Note: the PDK is modified. The flow below ran on IHP SG13G2 with a modified .lib file, in which the cells' delays, pin capacitances and power were randomly rescaled. The results are therefore not those of the original IHP SG13G2. The other PDK files (.lef, .gds, wire RC) are unchanged.

**config.mk**
```make
export PLATFORM = ihp-sg13g2
export DESIGN_NAME = mem_interface
export DESIGN_NICKNAME = d
export VERILOG_FILES = /design/src/rtl/mem_interface.sv
export SDC_FILE = /design/constraint.sdc
export NUM_CORES = 1
export LEC_CHECK = 0
export ABC_AREA = 1
export BUFFER_PORTS_ARGS = -buffer_cell sg13g2_buf_2
export CORE_UTILIZATION = 35
export CTS_CLUSTER_DIAMETER = 200
export DETAILED_ROUTE_END_ITERATION = 10
export LIB_FILES = /design/modified/sg13g2_stdcell_typ_1p20V_25C.lib
export SKIP_CTS_REPAIR_TIMING = 1
export SYNTH_ARGS = -nofsm -noshare
export SYNTH_HDL_FRONTEND = slang
export SYNTH_SLANG_ARGS = --single-unit
```
**constraint.sdc**
```tcl
create_clock -name clock -period 1.3 [get_ports clock]
set_input_delay 0.26 -clock clock [delete_from_list [all_inputs] [get_ports clock]]
set_output_delay 0.26 -clock clock [all_outputs]
set_load 0.005 [all_outputs]
```
**src/rtl/mem_interface.sv**
```systemverilog
// -----------------------------------------------------------------------------
// mem_interface
//
// Memory interface stage between the datapath bus and a 512x32 asynchronous
// RAM. Holds MAR/MDR and turns single-cycle read/write commands into stable,
// registered RAM strobes. Read data is captured into MDR, and each access ends
// with a one-cycle done pulse.
//
// Handshake: a command (cmd_rd or cmd_wr) is accepted only when it is sampled
// in IDLE with exactly one of the two asserted. Any other command (both
// together, or any command while busy) is dropped and answered with a
// one-cycle cmd_err pulse on the following cycle. busy is high from the
// accepting edge until the edge that returns the block to IDLE.
//
// Ports
//   clock        rising-edge clock
//   clear        asynchronous active-high reset
//   MARin        load MAR from BusMuxOut[8:0] (IDLE only)
//   MDRin        load MDR from BusMuxOut (IDLE only)
//   cmd_rd       start a read at MAR (single-cycle pulse)
//   cmd_wr       start a write of MDR to MAR (single-cycle pulse)
//   BusMuxOut    datapath bus
//   Mdatain      RAM read data
//   ram_read     registered RAM read strobe
//   ram_write    registered RAM write strobe
//   ram_address  current MAR
//   ram_wdata    current MDR
//   MDRout_data  current MDR, to the bus mux
//   busy         high in ACCESS and DONE
//   done         one-cycle completion pulse
//   cmd_err      one-cycle rejected-command pulse
//   state_dbg    current FSM state (0 IDLE, 1 ACCESS, 2 DONE)
// -----------------------------------------------------------------------------
module mem_interface #(
    parameter int unsigned WAIT_CYCLES = 1
) (
    input  logic        clock,
    input  logic        clear,
    input  logic        MARin,
    input  logic        MDRin,
    input  logic        cmd_rd,
    input  logic        cmd_wr,
    input  logic [31:0] BusMuxOut,
    input  logic [31:0] Mdatain,
    output logic        ram_read,
    output logic        ram_write,
    output logic [8:0]  ram_address,
    output logic [31:0] ram_wdata,
    output logic [31:0] MDRout_data,
    output logic        busy,
    output logic        done,
    output logic        cmd_err,
    output logic [1:0]  state_dbg
);

    if (WAIT_CYCLES > 15) begin : g_bad_wait
        $error("mem_interface: WAIT_CYCLES must be in 0..15");
    end

    typedef enum logic [1:0] {
        S_IDLE   = 2'd0,
        S_ACCESS = 2'd1,
        S_DONE   = 2'd2
    } state_t;

    typedef enum logic {
        OP_READ  = 1'b0,
        OP_WRITE = 1'b1
    } op_t;

    localparam logic [3:0] CNT_INIT = 4'(WAIT_CYCLES);

    state_t      state_q;
    op_t         op_q;
    logic [3:0]  cnt_q;
    logic [8:0]  mar_q;
    logic [31:0] mdr_q;
    logic        rd_q;
    logic        wr_q;
    logic        busy_q;
    logic        done_q;
    logic        err_q;

    // Every output is a flop, so nothing combinational runs from the
    // command inputs to the RAM strobes. The strobes are set on the
    // accepting edge and cleared on the edge that enters DONE, giving
    // WAIT_CYCLES+1 cycles of strobe.
    always_ff @(posedge clock or posedge clear) begin
        if (clear) begin
            state_q <= S_IDLE;
            op_q    <= OP_READ;
            cnt_q   <= 4'd0;
            mar_q   <= 9'd0;
            mdr_q   <= 32'd0;
            rd_q    <= 1'b0;
            wr_q    <= 1'b0;
            busy_q  <= 1'b0;
            done_q  <= 1'b0;
            err_q   <= 1'b0;
        end else begin
            done_q <= 1'b0;
            err_q  <= 1'b0;
            case (state_q)
                S_IDLE: begin
                    // Register loads and an accepted command may share a
                    // cycle; the access then sees the new MAR/MDR because
                    // the strobe only rises at this same edge.
                    if (MARin) mar_q <= BusMuxOut[8:0];
                    if (MDRin) mdr_q <= BusMuxOut;
                    if (cmd_rd && cmd_wr) begin
                        err_q <= 1'b1;
                    end else if (cmd_rd || cmd_wr) begin
                        op_q    <= cmd_wr ? OP_WRITE : OP_READ;
                        cnt_q   <= CNT_INIT;
                        rd_q    <= cmd_rd;
                        wr_q    <= cmd_wr;
                        busy_q  <= 1'b1;
                        state_q <= S_ACCESS;
                    end
                end
                S_ACCESS: begin
                    // MAR/MDR are frozen here so address and write data
                    // stay stable for the whole strobe.
                    if (cmd_rd || cmd_wr) err_q <= 1'b1;
                    if (cnt_q != 4'd0) begin
                        cnt_q <= cnt_q - 4'd1;
                    end else begin
                        if (op_q == OP_READ) mdr_q <= Mdatain;
                        rd_q    <= 1'b0;
                        wr_q    <= 1'b0;
                        done_q  <= 1'b1;
                        state_q <= S_DONE;
                    end
                end
                S_DONE: begin
                    if (cmd_rd || cmd_wr) err_q <= 1'b1;
                    busy_q  <= 1'b0;
                    state_q <= S_IDLE;
                end
                default: begin
                    rd_q    <= 1'b0;
                    wr_q    <= 1'b0;
                    busy_q  <= 1'b0;
                    state_q <= S_IDLE;
                end
            endcase
        end
    end

    assign ram_read    = rd_q;
    assign ram_write   = wr_q;
    assign ram_address = mar_q;
    assign ram_wdata   = mdr_q;
    assign MDRout_data = mdr_q;
    assign busy        = busy_q;
    assign done        = done_q;
    assign cmd_err     = err_q;
    assign state_dbg   = state_q;

endmodule
```
**ihp-sg13g2_excerpts/config.mk**
```make
# From ihp-sg13g2/config.mk (excerpt)
# A value set with ?= is a default, which the design's own settings replace.
export DONT_USE_CELLS += \
sg13g2_lgcp_1 \
sg13g2_sighold \
sg13g2_slgcp_1 \
sg13g2_dfrbp_2
export IO_PLACER_V ?= Metal2
export IO_PLACER_H ?= Metal3
export MIN_ROUTING_LAYER    ?= Metal2
export MAX_ROUTING_LAYER    ?= Metal5
```
**ihp-sg13g2_excerpts/tech.lef**
```lef
# From ihp-sg13g2/lef/sg13g2_tech.lef (excerpt)
LAYER Metal1
  TYPE ROUTING ;
  DIRECTION HORIZONTAL ;
  PITCH 0.42 ;
  WIDTH 0.16 ;
END Metal1
LAYER Metal2
  TYPE ROUTING ;
  DIRECTION VERTICAL ;
  PITCH 0.48 ;
  WIDTH 0.20 ;
END Metal2
LAYER Metal3
  TYPE ROUTING ;
  DIRECTION HORIZONTAL ;
  PITCH 0.42 ;
  WIDTH 0.20 ;
END Metal3
LAYER Metal4
  TYPE ROUTING ;
  DIRECTION VERTICAL ;
  PITCH 0.48 ;
  WIDTH 0.20 ;
END Metal4
LAYER Metal5
  TYPE ROUTING ;
  DIRECTION HORIZONTAL ;
  PITCH 0.42 ;
  WIDTH 0.20 ;
END Metal5
# From ihp-sg13g2/lef/sg13g2_stdcell.lef (excerpt)
SITE CoreSite
  CLASS CORE ;
  SIZE 0.48 BY 3.78 ;
END CoreSite
```
**ihp-sg13g2_excerpts/setRC.tcl**
```tcl
# From ihp-sg13g2/setRC.tcl (excerpt)
# Resistance in kohm and capacitance in pF, per um of wire. Final timing uses extracted values instead.
set_layer_rc -layer Metal2 -resistance 2.53519E-03 -capacitance 1.69121E-04
set_layer_rc -layer Metal3 -resistance 1.54329E-03 -capacitance 1.82832E-04
set_layer_rc -layer Metal4 -resistance 6.31424E-04 -capacitance 1.66454E-04
set_layer_rc -layer Metal5 -resistance 6.84051E-04 -capacitance 8.57431E-05
set_wire_rc -signal -resistance 2.07259E-03 -capacitance 1.73072E-04
set_wire_rc -clock -resistance 2.48603E-03 -capacitance 1.44812E-04
```
**ihp-sg13g2_excerpts/modified/cells.lib**
```liberty
/* modified .lib: these are not the original PDK's values */
/* An excerpt, not the whole library; the values are the modified ones that the flow read. It holds,
   for a selection of cell families, the type with the most instances after synthesis of the first
   run. It also covers part of the worst setup path after synthesis of the first run. Some of that
   path's arcs have their delay table, with only the index points near the path's slews and loads.
   Further tables are examples, with their first few index points only. Everything else is left out.
   */
/* /design/modified/sg13g2_stdcell_typ_1p20V_25C.lib (modified) */
library (sg13g2_stdcell_typ_1p20V_25C) {
  delay_model : table_lookup;
  capacitive_load_unit (1,pf);
  leakage_power_unit : "1pW";
  time_unit : "1ns";
  voltage_unit : "1V";
  input_threshold_pct_fall : 50;
  input_threshold_pct_rise : 50;
  nom_voltage : 1.2;
  output_threshold_pct_fall : 50;
  output_threshold_pct_rise : 50;
  slew_lower_threshold_pct_fall : 20;
  slew_lower_threshold_pct_rise : 20;
  slew_upper_threshold_pct_fall : 80;
  slew_upper_threshold_pct_rise : 80;
  power_lut_template (POWER_7x7ds1) {
    variable_1 : input_transition_time;
    variable_2 : total_output_net_capacitance;
  }
  lu_table_template (TIMING_DELAY_7x7ds1) {
    variable_1 : input_net_transition;
    variable_2 : total_output_net_capacitance;
  }
  power_lut_template (passive_POWER_7x1ds1) {
    variable_1 : input_transition_time;
  }
  cell (sg13g2_a21oi_1) {
    area : 9.072;
    cell_leakage_power : 201.48;
    pin (Y) {
      direction : "output";
      function : "!((A1*A2)+B1)";
      timing () {
        related_pin : "A1";
        timing_sense : negative_unate;
        timing_type : combinational;
        cell_rise (TIMING_DELAY_7x7ds1) {
          index_1 ("0.0186, 0.0966, 0.174");
          index_2 ("0.001, 0.0234");
          values ( \
            "0.0516012, 0.196573", \
            "0.0799126, 0.232278", \
            "0.0954103, 0.262297" \
          );
        }
      }
    }
    pin (A1) {
      direction : "input";
      capacitance : 0.00286322;
      rise_capacitance : 0.00283662;
      fall_capacitance : 0.00288982;
    }
    pin (A2) {
      direction : "input";
      capacitance : 0.00289702;
      rise_capacitance : 0.00294103;
      fall_capacitance : 0.002853;
    }
    pin (B1) {
      direction : "input";
      capacitance : 0.00273438;
      rise_capacitance : 0.00280136;
      fall_capacitance : 0.0026674;
    }
  }
  cell (sg13g2_buf_1) {
    area : 7.2576;
    cell_leakage_power : 152.237;
    pin (X) {
      direction : "output";
      function : "A";
      internal_power () {
        related_pin : "A";
        rise_power (POWER_7x7ds1) {
          index_1 ("0.0186, 0.0966, 0.174");
          index_2 ("0.001, 0.0234");
          values ( \
            "0.00537155, 0.00575695", \
            "0.00511647, 0.00543236", \
            "0.00515218, 0.00538392" \
          );
        }
      }
    }
    pin (A) {
      direction : "input";
      capacitance : 0.00219549;
      rise_capacitance : 0.00222395;
      fall_capacitance : 0.00216703;
    }
  }
  cell (sg13g2_buf_8) {
    area : 23.5872;
    pin (X) {
      direction : "output";
      function : "A";
      timing () {
        related_pin : "A";
        timing_sense : positive_unate;
        timing_type : combinational;
        cell_fall (TIMING_DELAY_7x7ds1) {
          index_1 ("0.0186, 0.0966");
          index_2 ("0.001, 0.1872, 0.312");
          values ( \
            "0.0687145, 0.140157, 0.179089", \
            "0.109216, 0.181977, 0.220975" \
          );
        }
      }
    }
    pin (A) {
      direction : "input";
      capacitance : 0.00830881;
      rise_capacitance : 0.00844758;
      fall_capacitance : 0.00817004;
    }
  }
  cell (sg13g2_dfrbpq_1) {
    area : 48.9888;
    cell_leakage_power : 520.726;
    pin (Q) {
      direction : "output";
      function : "IQ";
      timing () {
        related_pin : "CLK";
        timing_sense : non_unate;
        timing_type : rising_edge;
        cell_rise (TIMING_DELAY_7x7ds1) {
          index_1 ("0.0186, 0.0966");
          index_2 ("0.0234, 0.039");
          values ( \
            "0.17946, 0.214546", \
            "0.210359, 0.245539" \
          );
        }
      }
    }
    pin (CLK) {
      direction : "input";
      capacitance : 0.00232653;
      rise_capacitance : 0.00249425;
      fall_capacitance : 0.00213085;
      internal_power () {
        rise_power (passive_POWER_7x1ds1) {
          index_1 ("0.0186, 0.0966");
          values ( \
            "0.00640714, 0.00618309" \
          );
        }
      }
    }
    pin (D) {
      direction : "input";
      capacitance : 0.00119248;
      rise_capacitance : 0.00118401;
      fall_capacitance : 0.00120096;
    }
    pin (RESET_B) {
      direction : "input";
      capacitance : 0.00427279;
      rise_capacitance : 0.00428114;
      fall_capacitance : 0.00426584;
    }
    ff (IQ,IQN) {
      clear : "RESET_B'";
      clocked_on : "CLK";
      next_state : "D";
    }
  }
  cell (sg13g2_inv_1) {
    area : 5.4432;
    cell_leakage_power : 81.9042;
    pin (Y) {
      direction : "output";
      function : "!(A)";
    }
    pin (A) {
      direction : "input";
      capacitance : 0.0029248;
      rise_capacitance : 0.00297758;
      fall_capacitance : 0.00287202;
    }
  }
  cell (sg13g2_inv_4) {
    area : 10.8864;
    pin (Y) {
      direction : "output";
      function : "!(A)";
      timing () {
        related_pin : "A";
        timing_sense : negative_unate;
        timing_type : combinational;
        cell_fall (TIMING_DELAY_7x7ds1) {
          index_1 ("0.0186, 0.0966, 0.174");
          index_2 ("0.001, 0.0936, 0.156");
          values ( \
            "0.0193549, 0.085816, 0.127262", \
            "0.0380566, 0.140036, 0.185124", \
            "0.0475213, 0.180436, 0.233677" \
          );
        }
      }
    }
    pin (A) {
      direction : "input";
      capacitance : 0.0114455;
      rise_capacitance : 0.0116507;
      fall_capacitance : 0.0112402;
    }
  }
  cell (sg13g2_nand2_1) {
    area : 7.2576;
    cell_leakage_power : 95.0574;
    pin (Y) {
      direction : "output";
      function : "!(A*B)";
      internal_power () {
        related_pin : "B";
        rise_power (POWER_7x7ds1) {
          index_1 ("0.0186, 0.0966");
          index_2 ("0.001, 0.0234, 0.039");
          values ( \
            "0.00143861, 0.00154742, 0.00152922", \
            "0.00132611, 0.00144703, 0.00145086" \
          );
        }
      }
    }
    pin (A) {
      direction : "input";
      capacitance : 0.00265506;
      rise_capacitance : 0.00269343;
      fall_capacitance : 0.00261668;
    }
    pin (B) {
      direction : "input";
      capacitance : 0.00273987;
      rise_capacitance : 0.00284835;
      fall_capacitance : 0.00263138;
    }
  }
  cell (sg13g2_nand2_2) {
    area : 10.8864;
    pin (Y) {
      direction : "output";
      function : "!(A*B)";
      timing () {
        related_pin : "A";
        timing_sense : negative_unate;
        timing_type : combinational;
        cell_fall (TIMING_DELAY_7x7ds1) {
          index_1 ("0.0186, 0.0966");
          index_2 ("0.001, 0.0468");
          values ( \
            "0.0210968, 0.0976501", \
            "0.0369848, 0.129113" \
          );
        }
      }
      timing () {
        related_pin : "B";
        timing_sense : negative_unate;
        timing_type : combinational;
        cell_fall (TIMING_DELAY_7x7ds1) {
          index_1 ("0.0186, 0.0966, 0.174");
          index_2 ("0.001, 0.0468, 0.078");
          values ( \
            "0.0254902, 0.101221, 0.151755", \
            "0.0435902, 0.129316, 0.180394", \
            "0.053752, 0.153294, 0.206687" \
          );
        }
      }
    }
    pin (A) {
      direction : "input";
      capacitance : 0.00514429;
      rise_capacitance : 0.00522948;
      fall_capacitance : 0.00505911;
    }
    pin (B) {
      direction : "input";
      capacitance : 0.00525608;
      rise_capacitance : 0.00547613;
      fall_capacitance : 0.00503603;
    }
  }
  cell (sg13g2_nor2_1) {
    area : 7.2576;
    cell_leakage_power : 149.262;
    pin (Y) {
      direction : "output";
      function : "!(A+B)";
    }
    pin (A) {
      direction : "input";
      capacitance : 0.00240214;
      rise_capacitance : 0.00237962;
      fall_capacitance : 0.00242465;
    }
    pin (B) {
      direction : "input";
      capacitance : 0.00230606;
      rise_capacitance : 0.00236429;
      fall_capacitance : 0.00224782;
    }
  }
  cell (sg13g2_nor2_2) {
    area : 10.8864;
    pin (Y) {
      direction : "output";
      function : "!(A+B)";
      timing () {
        related_pin : "B";
        timing_sense : negative_unate;
        timing_type : combinational;
        cell_rise (TIMING_DELAY_7x7ds1) {
          index_1 ("0.0186, 0.0966");
          index_2 ("0.001, 0.0234");
          values ( \
            "0.0236063, 0.0754811", \
            "0.0392045, 0.101264" \
          );
        }
      }
    }
    pin (A) {
      direction : "input";
      capacitance : 0.00458462;
      rise_capacitance : 0.0045485;
      fall_capacitance : 0.00462074;
    }
    pin (B) {
      direction : "input";
      capacitance : 0.00442741;
      rise_capacitance : 0.00454338;
      fall_capacitance : 0.00431143;
    }
  }
  cell (sg13g2_o21ai_1) {
    area : 9.072;
    cell_leakage_power : 158.3;
    pin (Y) {
      direction : "output";
      function : "!((A1+A2)*B1)";
      timing () {
        related_pin : "A1";
        timing_sense : negative_unate;
        timing_type : combinational;
        cell_rise (TIMING_DELAY_7x7ds1) {
          index_1 ("0.0186, 0.0966, 0.174");
          index_2 ("0.001, 0.0234");
          values ( \
            "0.0521364, 0.174429", \
            "0.0743717, 0.199705", \
            "0.0888295, 0.221337" \
          );
        }
      }
    }
    pin (A1) {
      direction : "input";
      capacitance : 0.00313554;
      rise_capacitance : 0.00322169;
      fall_capacitance : 0.0030494;
    }
    pin (A2) {
      direction : "input";
      capacitance : 0.00310676;
      rise_capacitance : 0.00328061;
      fall_capacitance : 0.0029329;
    }
    pin (B1) {
      direction : "input";
      capacitance : 0.00298496;
      rise_capacitance : 0.00306865;
      fall_capacitance : 0.00290127;
    }
  }
}
```
(results with the modified .lib)
* The excerpt's cells in the synthesized netlist of the first run *
cells by type
  cell type                     count  total area (um^2)
  nand2_1                       163    1183.0
  dfrbpq_1                      53     2596.4
  buf_1                         35     254.0
  nand2_2                       34     370.1
  inv_1                         17     92.5
  o21ai_1                       12     108.9
  buf_8                         6      141.5
  nor2_1                        6      43.5
  nor2_2                        3      32.7
  a21oi_1                       2      18.1
  inv_4                         1      10.9
  types not in the excerpt (6)  52     477.2
  all cells                     384    5328.9

* Worst setup path after synthesis of the first run, arc by arc *
OpenSTA, ideal clock, no wires.

start of the path
  path type = reg2reg
  clock arrival at the launching flip-flop = 0.0000 ns

arcs
  cell type  timing arc  transitions   slew at the input (ns)  load capacitance (pF)  cell delay (ns)  output arrival (ns)
  dfrbpq_1   CLK to Q    rise to rise  0.0000                  0.0269                 0.1800           0.1800
  inv_4      A to Y      rise to fall  0.0949                  0.0099                 0.0474           0.2274
  nor2_2     B to Y      fall to rise  0.0316                  0.0084                 0.0440           0.2714
  buf_8      A to X      rise to rise  0.0432                  0.0258                 0.0845           0.3559
  nand2_2    A to Y      rise to fall  0.0299                  0.0051                 0.0304           0.3863
  nand2_2    A to Y      fall to rise  0.0233                  0.0189                 0.0365           0.4228
  nand2_2    B to Y      rise to fall  0.0412                  0.0297                 0.0801           0.5029
  buf_8      A to X      fall to fall  0.0761                  0.0506                 0.1179           0.6208
  nand2_2    A to Y      fall to rise  0.0392                  0.0027                 0.0213           0.6421
  nand2_1    A to Y      rise to fall  0.0172                  0.0012                 0.0232           0.6653

at the end point
  arrival = 0.6653 ns
  data required time = 1.2059 ns
  setup slack = 0.5406 ns

(results with the modified .lib)
==> results of run 1 <==
layout by cell type (no fill, tap or decap), drive strengths merged:
| cell | count |
|---|---|
| o21ai | 12 |
| buf | 201 |
| inv | 19 |
| a21oi | 2 |
| dfrbpq | 53 |
| nand4 | 1 |
| nor2b | 1 |
| nor2 | 9 |
| nand2 | 197 |
| nand3 | 38 |
sequential cells by signal, summed over array words and instances (netlist names):
name,count
done,1
ram_read,1
cnt_q,4
MDRout_data,32
ram_write,1
ram_address,9
busy,1
op_q,1
state_dbg,2
cmd_err,1
final timing paths:
kind | startpoint | endpoint | cells past startpoint
min in group asynchronous | clear | state_dbg[1] | 2
worst max-delay path | state_dbg[0] | MDRout_data[16] | 8
worst min register to register | ram_address[6] | ram_address[6] | 2
worst min-delay path | cmd_rd | ram_read | 3
max in group asynchronous | clear | MDRout_data[30] | 4
worst max register to register | state_dbg[0] | MDRout_data[16] | 8
critical path, cell delays in order (launching register included):
cell,delay [ns]
dfrbpq_1,0.21
inv_4,0.05
nor2_2,0.10
buf_1,0.22
buf_1,0.21
nand2_1,0.06
nand2_1,0.04
nand3_1,0.07
nand2_1,0.03
through the flow:
step                hold WS [ns]  power [W]  setup WS (ns)
global placement           0.214    0.00524          0.269
global route               0.137    0.00643          0.115
detailed placement         0.217    0.00530          0.243
CTS                        0.144    0.00593          0.226
floorplan                  0.210    0.00415          0.428
finish                     0.160    0.00582          0.228
power breakdown:
group | total (W) | internal (W) | switching (W)
clock network | 0.000602 | 0.000280 | 0.000321
registers | 0.00225 | 0.00190 | 0.000343
logic | 0.00296 | 0.00120 | 0.00177
total | 0.00582 | 0.00338 | 0.00243
metal layers:
| layer | vias up | routed length, um |
|---|---|---|
| Metal5 | - | 0 |
| Metal4 | 0 | 119 |
| Metal3 | 29 | 6180 |
| Metal2 | 1194 | 6420 |
| Metal1 | 1497 | - |
cells by family (layout without fill, tap and decap cells):
logic type	count (synthesis)	in the layout	share of synthesized area
AND/OR/NAND/NOR	246	246	0.374
buffers and inverters	71	220	0.115
flip-flops	53	53	0.487
AO/OA/AOI/OAI	14	14	0.0238
layout make-up:
class | instances | area [sq um] | share of cell area
Clock buffer | 12 | 158 | 0.0237
Inverter | 19 | 112 | 0.0169
Multi-Input combinational cell | 260 | 2120 | 0.319
Sequential cell | 53 | 2600 | 0.390
Timing Repair Buffer | 189 | 1670 | 0.251
==> impl_metrics.py, run 1 <==
metrics = {
    "synth": {
        "synthFlopType": "dfrbpq_1",
        "ys_warn_count": 1,
        "syn_avg_cell_area_sq_um": 13.9,
        "synth-seq-cells": 53,
        "yosysTopAreaCell": "dfrbpq_1",
        "synth.distinct_cells": 17,
        "synth_fp_nets": 454,
        "synth_most_common_cell": "nand2_1",
        "yosysTopAreaCellShare": 0.487,
        "ys_seq_area_frac": 0.487,
        "ys_top_cells_by_count": "nand2_1, dfrbpq_1, nand3_1",
        "mappedNetlistArea_sq_um": 5330,
        "syn-instance-count": 384,
        "ys_top_cells_by_area": "dfrbpq_1, nand2_1, nand2_2",
    },
    "die": {
        "tap_cells": 0,
        "rows": 32,
        "die_w_um": 158,
        "start_util": 0.359,
        "num_io_pins": 150,
        "coreArea_sq_um": 14900,
        "die_y_um": 158,
        "dieArea_sq_um": 25100,
    },
    "timing": {
        "hold_violations": 0,
        "max_freq_mhz": 933,
        "tightest_slew_ns": 0.241,
        "grt_setup_unrepaired": "false",
        "final.setup.tns_ns": 0,
        "final.setup_skew_ns": 0.00738,
        "setup_viol": 0,
        "slew_headroom": 0.904,
        "drv_fanout": 0,
        "period_minus_slack_ns": 1.07,
        "fin_crit_sh": 0.825,
        "slew_violations": 0,
    },
    "cts": {
        "cts_buffers": 9,
        "clk_pin_slew_ns": 0.05,
        "cts_root_buf": "buf_4",
        "ctsLongestPathBuffers": 2,
        "insertion_delay_ns": 0.26,
        "cts_tree": "built",
        "clock_tree.htree_level_count": 3,
        "clock_sinks": 53,
    },
    "worst_setup_path": {
        "worstPathMaxFanout": 8,
        "reg2reg_slack_ns": 0.23,
        "start_kind": "flip-flop",
        "cp.required_ns": 1.46,
        "endpoint_kind": "flip-flop",
        "arrival_ns": 1.24,
        "criticalPathCategory": "flip-flop to flip-flop",
    },
    "grt": {
        "grt-busiest-layer": "Metal2",
        "grt_remaining_overflow": 0,
        "grt_pass1_wl_um": 19000,
        "grt.metal2_usage": 0.157,
        "grt_use_metal4": 0,
        "grt_pass1_vias": 2889,
        "grtUsagemetal3": 0.117,
        "grt_max_degree": 9,
        "grtUsageTotal": 0.0675,
        "antenna_found_initial": 0,
    },
    "routing": {
        "wl_per_cell_um": 23.9,
        "drt_pass1_iterations": 4,
        "wl_um": 12700,
        "drtAntennaViolNets": 0,
        "via_per_inst": 5.10,
        "drc": 0,
        "vias": 2720,
        "drtIter0Drc": 190,
    },
    "power_and_ir_drop": {
        "peakVddDrop_mv": 21.1,
        "p_per_area_nw_per_um2": 874,
        "p_leak_nw": 923,
    },
    "cells_and_area": {
        "fin_util": 0.448,
        "layout.cells.non_filler": 533,
        "design_area_sq_um": 6660,
        "fill_cells": 955,
        "area_growth_pct": 24.9,
        "drive_gt1_frac": 0.388,
        "nets": 602,
        "diodes": 0,
    },
    "place": {
        "gp_congestion": 0.543,
        "place_inst": 521,
        "dpl_cell_area_sq_um": 6500,
        "dp_hpwl_um": 10500,
        "port-buffer-count": 149,
    },
    "flow_run": {
        "maxCapViolCount": 0,
    },
    "status": {
        "status": "complete, no violations",
    },
    "worst_hold_path": {
        "hp-class": "input pin to flip-flop",
    },
}
(Power assumes the default switching activity.)
==> inputs of run 2 (changes only) <==
==> constraint.sdc (replaced) <==
create_clock -name clock -period 0.92 [get_ports clock]
set_input_delay 0.184 -clock clock [delete_from_list [all_inputs] [get_ports clock]]
set_output_delay 0.184 -clock clock [all_outputs]
set_load 0.005 [all_outputs]
(results with the modified .lib)
==> run 2 against run 1 <==
  * Setup slack lost 0.16 ns
  * Sequential power is 42% higher
  * Routed wire length increased by 1.9%
  * Cell count up 2.4%
  * Critical endpoint is now MDRout_data[28]
==> impl_metrics.py, run 2 (synthesis results as in run 1) <==
metrics = {
    "routing": {
        "wl_um": 13000,
        "wl_per_cell_um": 23.7,
        "vias": 2708,
        "drtAntennaViolNets": 0,
        "drtIter0Drc": 161,
        "via_per_inst": 4.96,
        "drc": 0,
        "drt_pass1_iterations": 4,
    },
    "power_and_ir_drop": {
        "p_per_area_nw_per_um2": 1280,
        "seq_power_share": 0.357,
        "pwr-share-clk": 0.097,
        "combPwrFrac": 0.546,
        "p_leak_nw": 898,
        "switching_share": 0.400,
        "power_switching_w": 0.00357,
        "peakVddDrop_mv": 17.6,
        "p_int_w": 0.00535,
    },
    "cells_and_area": {
        "drive_gt1_frac": 0.432,
        "largest_register_ff_count": 32,
        "area_growth_pct": 30.7,
        "fin_util": 0.469,
        "mostFrequentLayoutCells": "nand2_1, buf_2, dfrbpq_1",
        "nets": 615,
        "diodes": 0,
        "design_area_sq_um": 6970,
    },
    "worst_setup_path": {
        "endpoint_kind": "flip-flop",
        "arrival_ns": 1.02,
        "crit_top_cell": "nand2_2",
        "start_kind": "flip-flop",
        "path_cells": "nor2_2, nand3_1, nand2_2, nand2_2, buf_8, nand2_2, nand2_1",
        "cp.required_ns": 1.09,
        "criticalPathCategory": "flip-flop to flip-flop",
        "worstPathMaxFanout": 8,
        "cp_slowest_cell": "dfrbpq_2",
        "max_stage_delay_ns": 0.16,
    },
    "timing": {
        "slew_headroom": 0.924,
        "setup_viol": 0,
        "layout_setup_ws_ns": 0.0719,
        "period_minus_slack_ns": 0.848,
        "slew_violations": 0,
        "max_freq_mhz": 1180,
        "final.setup.tns_ns": 0,
        "final.setup_skew_ns": 0.00566,
        "hold_violations": 0,
        "drv_fanout": 0,
        "tightest_slew_ns": 0.191,
        "fin_crit_sh": 0.922,
    },
    "cts": {
        "clock_sinks": 53,
        "cts_buffers": 9,
        "insertion_delay_ns": 0.26,
        "clk_pin_slew_ns": 0.06,
        "cts_tree": "built",
        "ctsLongestPathBuffers": 2,
        "clock_tree.htree_level_count": 3,
        "cts_root_buf": "buf_4",
    },
    "die": {
        "dieArea_sq_um": 25100,
        "num_io_pins": 150,
        "rows": 32,
        "die_y_um": 158,
        "tap_cells": 0,
        "die_w_um": 158,
        "start_util": 0.359,
        "coreArea_sq_um": 14900,
    },
    "status": {
        "status": "complete, no violations",
    },
    "worst_hold_path": {
        "hp-class": "input pin to flip-flop",
    },
    "grt": {
        "antenna_found_initial": 0,
        "grt_max_degree": 9,
        "grt_remaining_overflow": 0,
        "grt_pass1_wl_um": 19300,
        "grt_pass1_vias": 2855,
        "grtUsageTotal": 0.0686,
    },
    "place": {
        "gp_congestion": 0.556,
        "dpl_cell_area_sq_um": 6660,
        "dp_hpwl_um": 10600,
        "port-buffer-count": 149,
        "pre_cts_ws_ns": 0.00128,
    },
    "flow_run": {
        "maxCapViolCount": 0,
    },
}
==> run 2: changes by cell type in the layout (fill, tap and decap cells not counted), sizes merged <==
cell	change
buf	+13
==> run 2: layer usage <==
| layer | track usage | routed length [um] |
|---|---|---|
| Metal2 | 0.162 | 6840 |
| Metal3 | 0.116 | 6060 |
| Metal4 | 0.000733 | 63 |
| Metal5 | 0 | 0 |
==> run 2: stage by stage <==
stage	instances	hold slack, ns	total power, W
6_report	546	0.0821	0.00892
5_1_grt	546	0.0639	0.00979
4_1_cts	538	0.0712	0.00873
3_5_place_dp	526	0.218	0.00785
3_3_place_gp	526	0.215	0.00770
2_1_floorplan	384	0.210	0.00587
==> run 2: power groups by stage <==
| stage | logic [W] | registers [W] | clock network, W |
|---|---|---|---|
| 2_1_floorplan | 0.00274 | 0.00313 | 0 |
| 3_3_place_gp | 0.00451 | 0.00319 | 0 |
| 3_5_place_dp | 0.00462 | 0.00323 | 0 |
| 4_1_cts | 0.00462 | 0.00321 | 0.000898 |
| 5_1_grt | 0.00549 | 0.00331 | 0.000989 |
| 6_report | 0.00487 | 0.00319 | 0.000865 |
==> run 2: path summary, 6_finish.rpt <==
check / from / endpoint / slack, ns / depth (start not counted)
max: cnt_q[1] / MDRout_data[28] / 0.07 / 7
min: cmd_rd / ram_read / 0.08 / 3
max reg2reg: cnt_q[1] / MDRout_data[28] / 0.07 / 7
min reg2reg: ram_write / ram_write / 0.23 / 2
max in group asynchronous: clear / MDRout_data[1] / 0.50 / 4
min in group asynchronous: clear / MDRout_data[12] / 0.23 / 3
==> run 2: area by class of cell <==
cell class / instances / area (sq um)
clock buffers: 12 / 158
inverters: 19 / 114
multi-input cells: 260 / 2120
flip-flops and latches: 53 / 2600
fillers: 930 / 7900
repair buffers: 202 / 1970
==> run 2: critical path, delay by kind of cell, from the launching register on <==
family	cells	cell delay [ns]
AND/OR/NAND/NOR	6	0.44
flip-flops	1	0.16
buffers and inverters	1	0.15
==> inputs of run 3 (changes only) <==
--- a/config.mk
+++ b/config.mk
@@ -7,10 +7,12 @@
 export LEC_CHECK = 0
 export ABC_AREA = 1
 export BUFFER_PORTS_ARGS = -buffer_cell sg13g2_buf_2
-export CORE_UTILIZATION = 35
+export CORE_UTILIZATION = 44
 export CTS_CLUSTER_DIAMETER = 200
 export DETAILED_ROUTE_END_ITERATION = 10
 export LIB_FILES = /design/modified/sg13g2_stdcell_typ_1p20V_25C.lib
+export PLACE_DENSITY_LB_ADDON = 0.12
+export SETUP_SLACK_MARGIN = 0.2
 export SKIP_CTS_REPAIR_TIMING = 1
 export SYNTH_ARGS = -nofsm -noshare
 export SYNTH_HDL_FRONTEND = slang
(results with the modified .lib)
==> run 3 against run 2 <==
  * Routed wire length rose by 5.7%
  * Critical endpoint is now MDRout_data[29]
  * Non-clock buffer count rose by 53
  * Flip-flop and latch count did not move
  * Highest routed layer unchanged
  * First-iteration DRC count grew 1.2%
  * Power rose by 20%
==> impl_metrics.py, run 3 (synthesis results as in run 1) <==
metrics = {
    "cells_and_area": {
        "area_growth_pct": 49.1,
        "nets": 668,
        "largest_register_ff_count": 32,
        "final_common_cell": "buf_2",
        "diodes": 0,
        "mostFrequentLayoutCells": "buf_2, nand2_1, buf_1",
        "drive_gt1_frac": 0.512,
    },
    "power_and_ir_drop": {
        "pwr-share-clk": 0.087,
        "combPwrFrac": 0.612,
        "peakVddDrop_mv": 20.8,
        "switching_share": 0.378,
        "p_per_area_nw_per_um2": 1350,
        "p_leak_nw": 458,
        "power_switching_w": 0.00406,
        "p_int_w": 0.00668,
        "seq_power_share": 0.302,
    },
    "worst_setup_path": {
        "rr_worst_depth": 7,
        "endpoint_kind": "flip-flop",
        "arrival_ns": 1.02,
        "worstPathMaxFanout": 8,
        "rr_endpoint": "MDRout_data[29]",
        "criticalPathCategory": "flip-flop to flip-flop",
        "worst_r2r_startpoint": "cnt_q[2]",
        "setup.worst_path.start": "cnt_q[2]",
        "cp.required_ns": 1.09,
        "reg2reg_slack_ns": 0.07,
        "start_kind": "flip-flop",
    },
    "flow_run": {
        "maxCapViolCount": 0,
    },
    "timing": {
        "tightest_slew_ns": 0.188,
        "drv_fanout": 0,
        "hold_violations": 0,
        "period_minus_slack_ns": 0.846,
        "timing.hold.ws_ns": 0.0881,
        "grt_setup_unrepaired": "true",
        "max_freq_mhz": 1180,
        "slew_violations": 0,
        "setup_viol": 0,
        "slew_headroom": 0.925,
        "final.setup_skew_ns": 0.00872,
        "final.setup.tns_ns": 0,
        "fin_crit_sh": 0.919,
    },
    "routing": {
        "wl_per_cell_um": 22.7,
        "drtAntennaViolNets": 0,
        "drt_pass1_iterations": 4,
        "drtIter0Drc": 163,
        "wl_um": 13700,
        "dr_wl_metal4_um": 175,
        "vias": 3015,
        "via_per_inst": 5.00,
        "metal3WireLength_um": 6170,
        "drt-metal2-wl_um": 7340,
        "drc": 0,
    },
    "grt": {
        "antenna_found_initial": 0,
        "grt_max_degree": 9,
        "grt_remaining_overflow": 0,
        "grt_pass1_wl_um": 19300,
        "grt_pass1_vias": 2930,
        "grtUsageTotal": 0.0808,
    },
    "die": {
        "coreArea_sq_um": 11600,
        "num_io_pins": 150,
        "rows": 28,
        "dieArea_sq_um": 21000,
        "tap_cells": 0,
        "die_w_um": 145,
        "start_util": 0.460,
        "die_y_um": 145,
    },
    "cts": {
        "insertion_delay_ns": 0.26,
        "clock_sinks": 53,
        "cts_tree": "built",
        "clk_pin_slew_ns": 0.06,
        "ctsLongestPathBuffers": 2,
        "cts_buffers": 9,
        "clock_tree.htree_level_count": 3,
        "cts_root_buf": "buf_4",
    },
    "worst_hold_path": {
        "whs_path_depth": 3,
        "hp-class": "input pin to flip-flop",
        "min_from": "cmd_wr",
        "whs_endpoint": "op_q",
    },
    "place": {
        "port-buffer-count": 149,
        "dp_hpwl_um": 10500,
        "gp_congestion": 0.542,
    },
    "status": {
        "status": "complete, no violations",
    },
}
==> run 3: cell count changes in the layout (fill, tap and decap cells not counted), sizes merged <==
cell,delta
buf,+57
==> run 3: through the flow <==
stage	instances	setup WS (ns)	instance area [sq um]	total power [W]	util
after detailed placement	526	0.0276	6720	0.00797	0.580
after floorplan	384	0.197	5340	0.00587	-
after global placement	526	0.0545	6720	0.00786	0.580
after global routing	603	0.00751	7950	0.0116	0.686
after CTS	542	0.00798	6910	0.00892	0.596
final	603	0.0745	7950	0.0107	0.686
==> run 3: how the worst max path moves through the flow <==
stage                      endpoint  cells after the start  slack [ns]
floorplan            MDRout_data[0]                      9        0.20
global placement     MDRout_data[2]                      8        0.05
detailed placement  MDRout_data[25]                      8        0.03
CTS                 MDRout_data[25]                      8       0.008
global route        MDRout_data[29]                      7       0.008
finish              MDRout_data[29]                      7        0.07
==> run 3: cell type report <==
cell class	instances	area [sq um]
Inverter	19	118
Timing Repair Buffer	255	2750
Multi-Input combinational cell	260	2230
Fill cell	591	3640
Sequential cell	53	2670
Clock buffer	16	187
==> run 3: power by group through the flow <==
stage / clock network, W / registers [W] / logic, W
floorplan: 0 / 0.00313 / 0.00274
global placement: 0 / 0.00322 / 0.00464
detailed placement: 0 / 0.00324 / 0.00474
CTS: 0.000943 / 0.00322 / 0.00476
global route: 0.00104 / 0.00334 / 0.00722
finish: 0.000931 / 0.00324 / 0.00657
==> run 3: per-layer routing <==
metal,track usage,part of all wire,vias to the layer above
Metal5,0,0,-
Metal4,0,0.013,0
Metal3,0.136,0.45,45
Metal2,0.194,0.54,1340
Metal1,-,-,1630
==> run 3: critical path: stages (launching register included) <==
cell and delay (ns):
dfrbpq_1 0.16, inv_1 0.07, nand3_1 0.13, nand2_2 0.09, nand2_2 0.11, buf_8 0.13
nand2_2 0.03, nand2_2 0.03
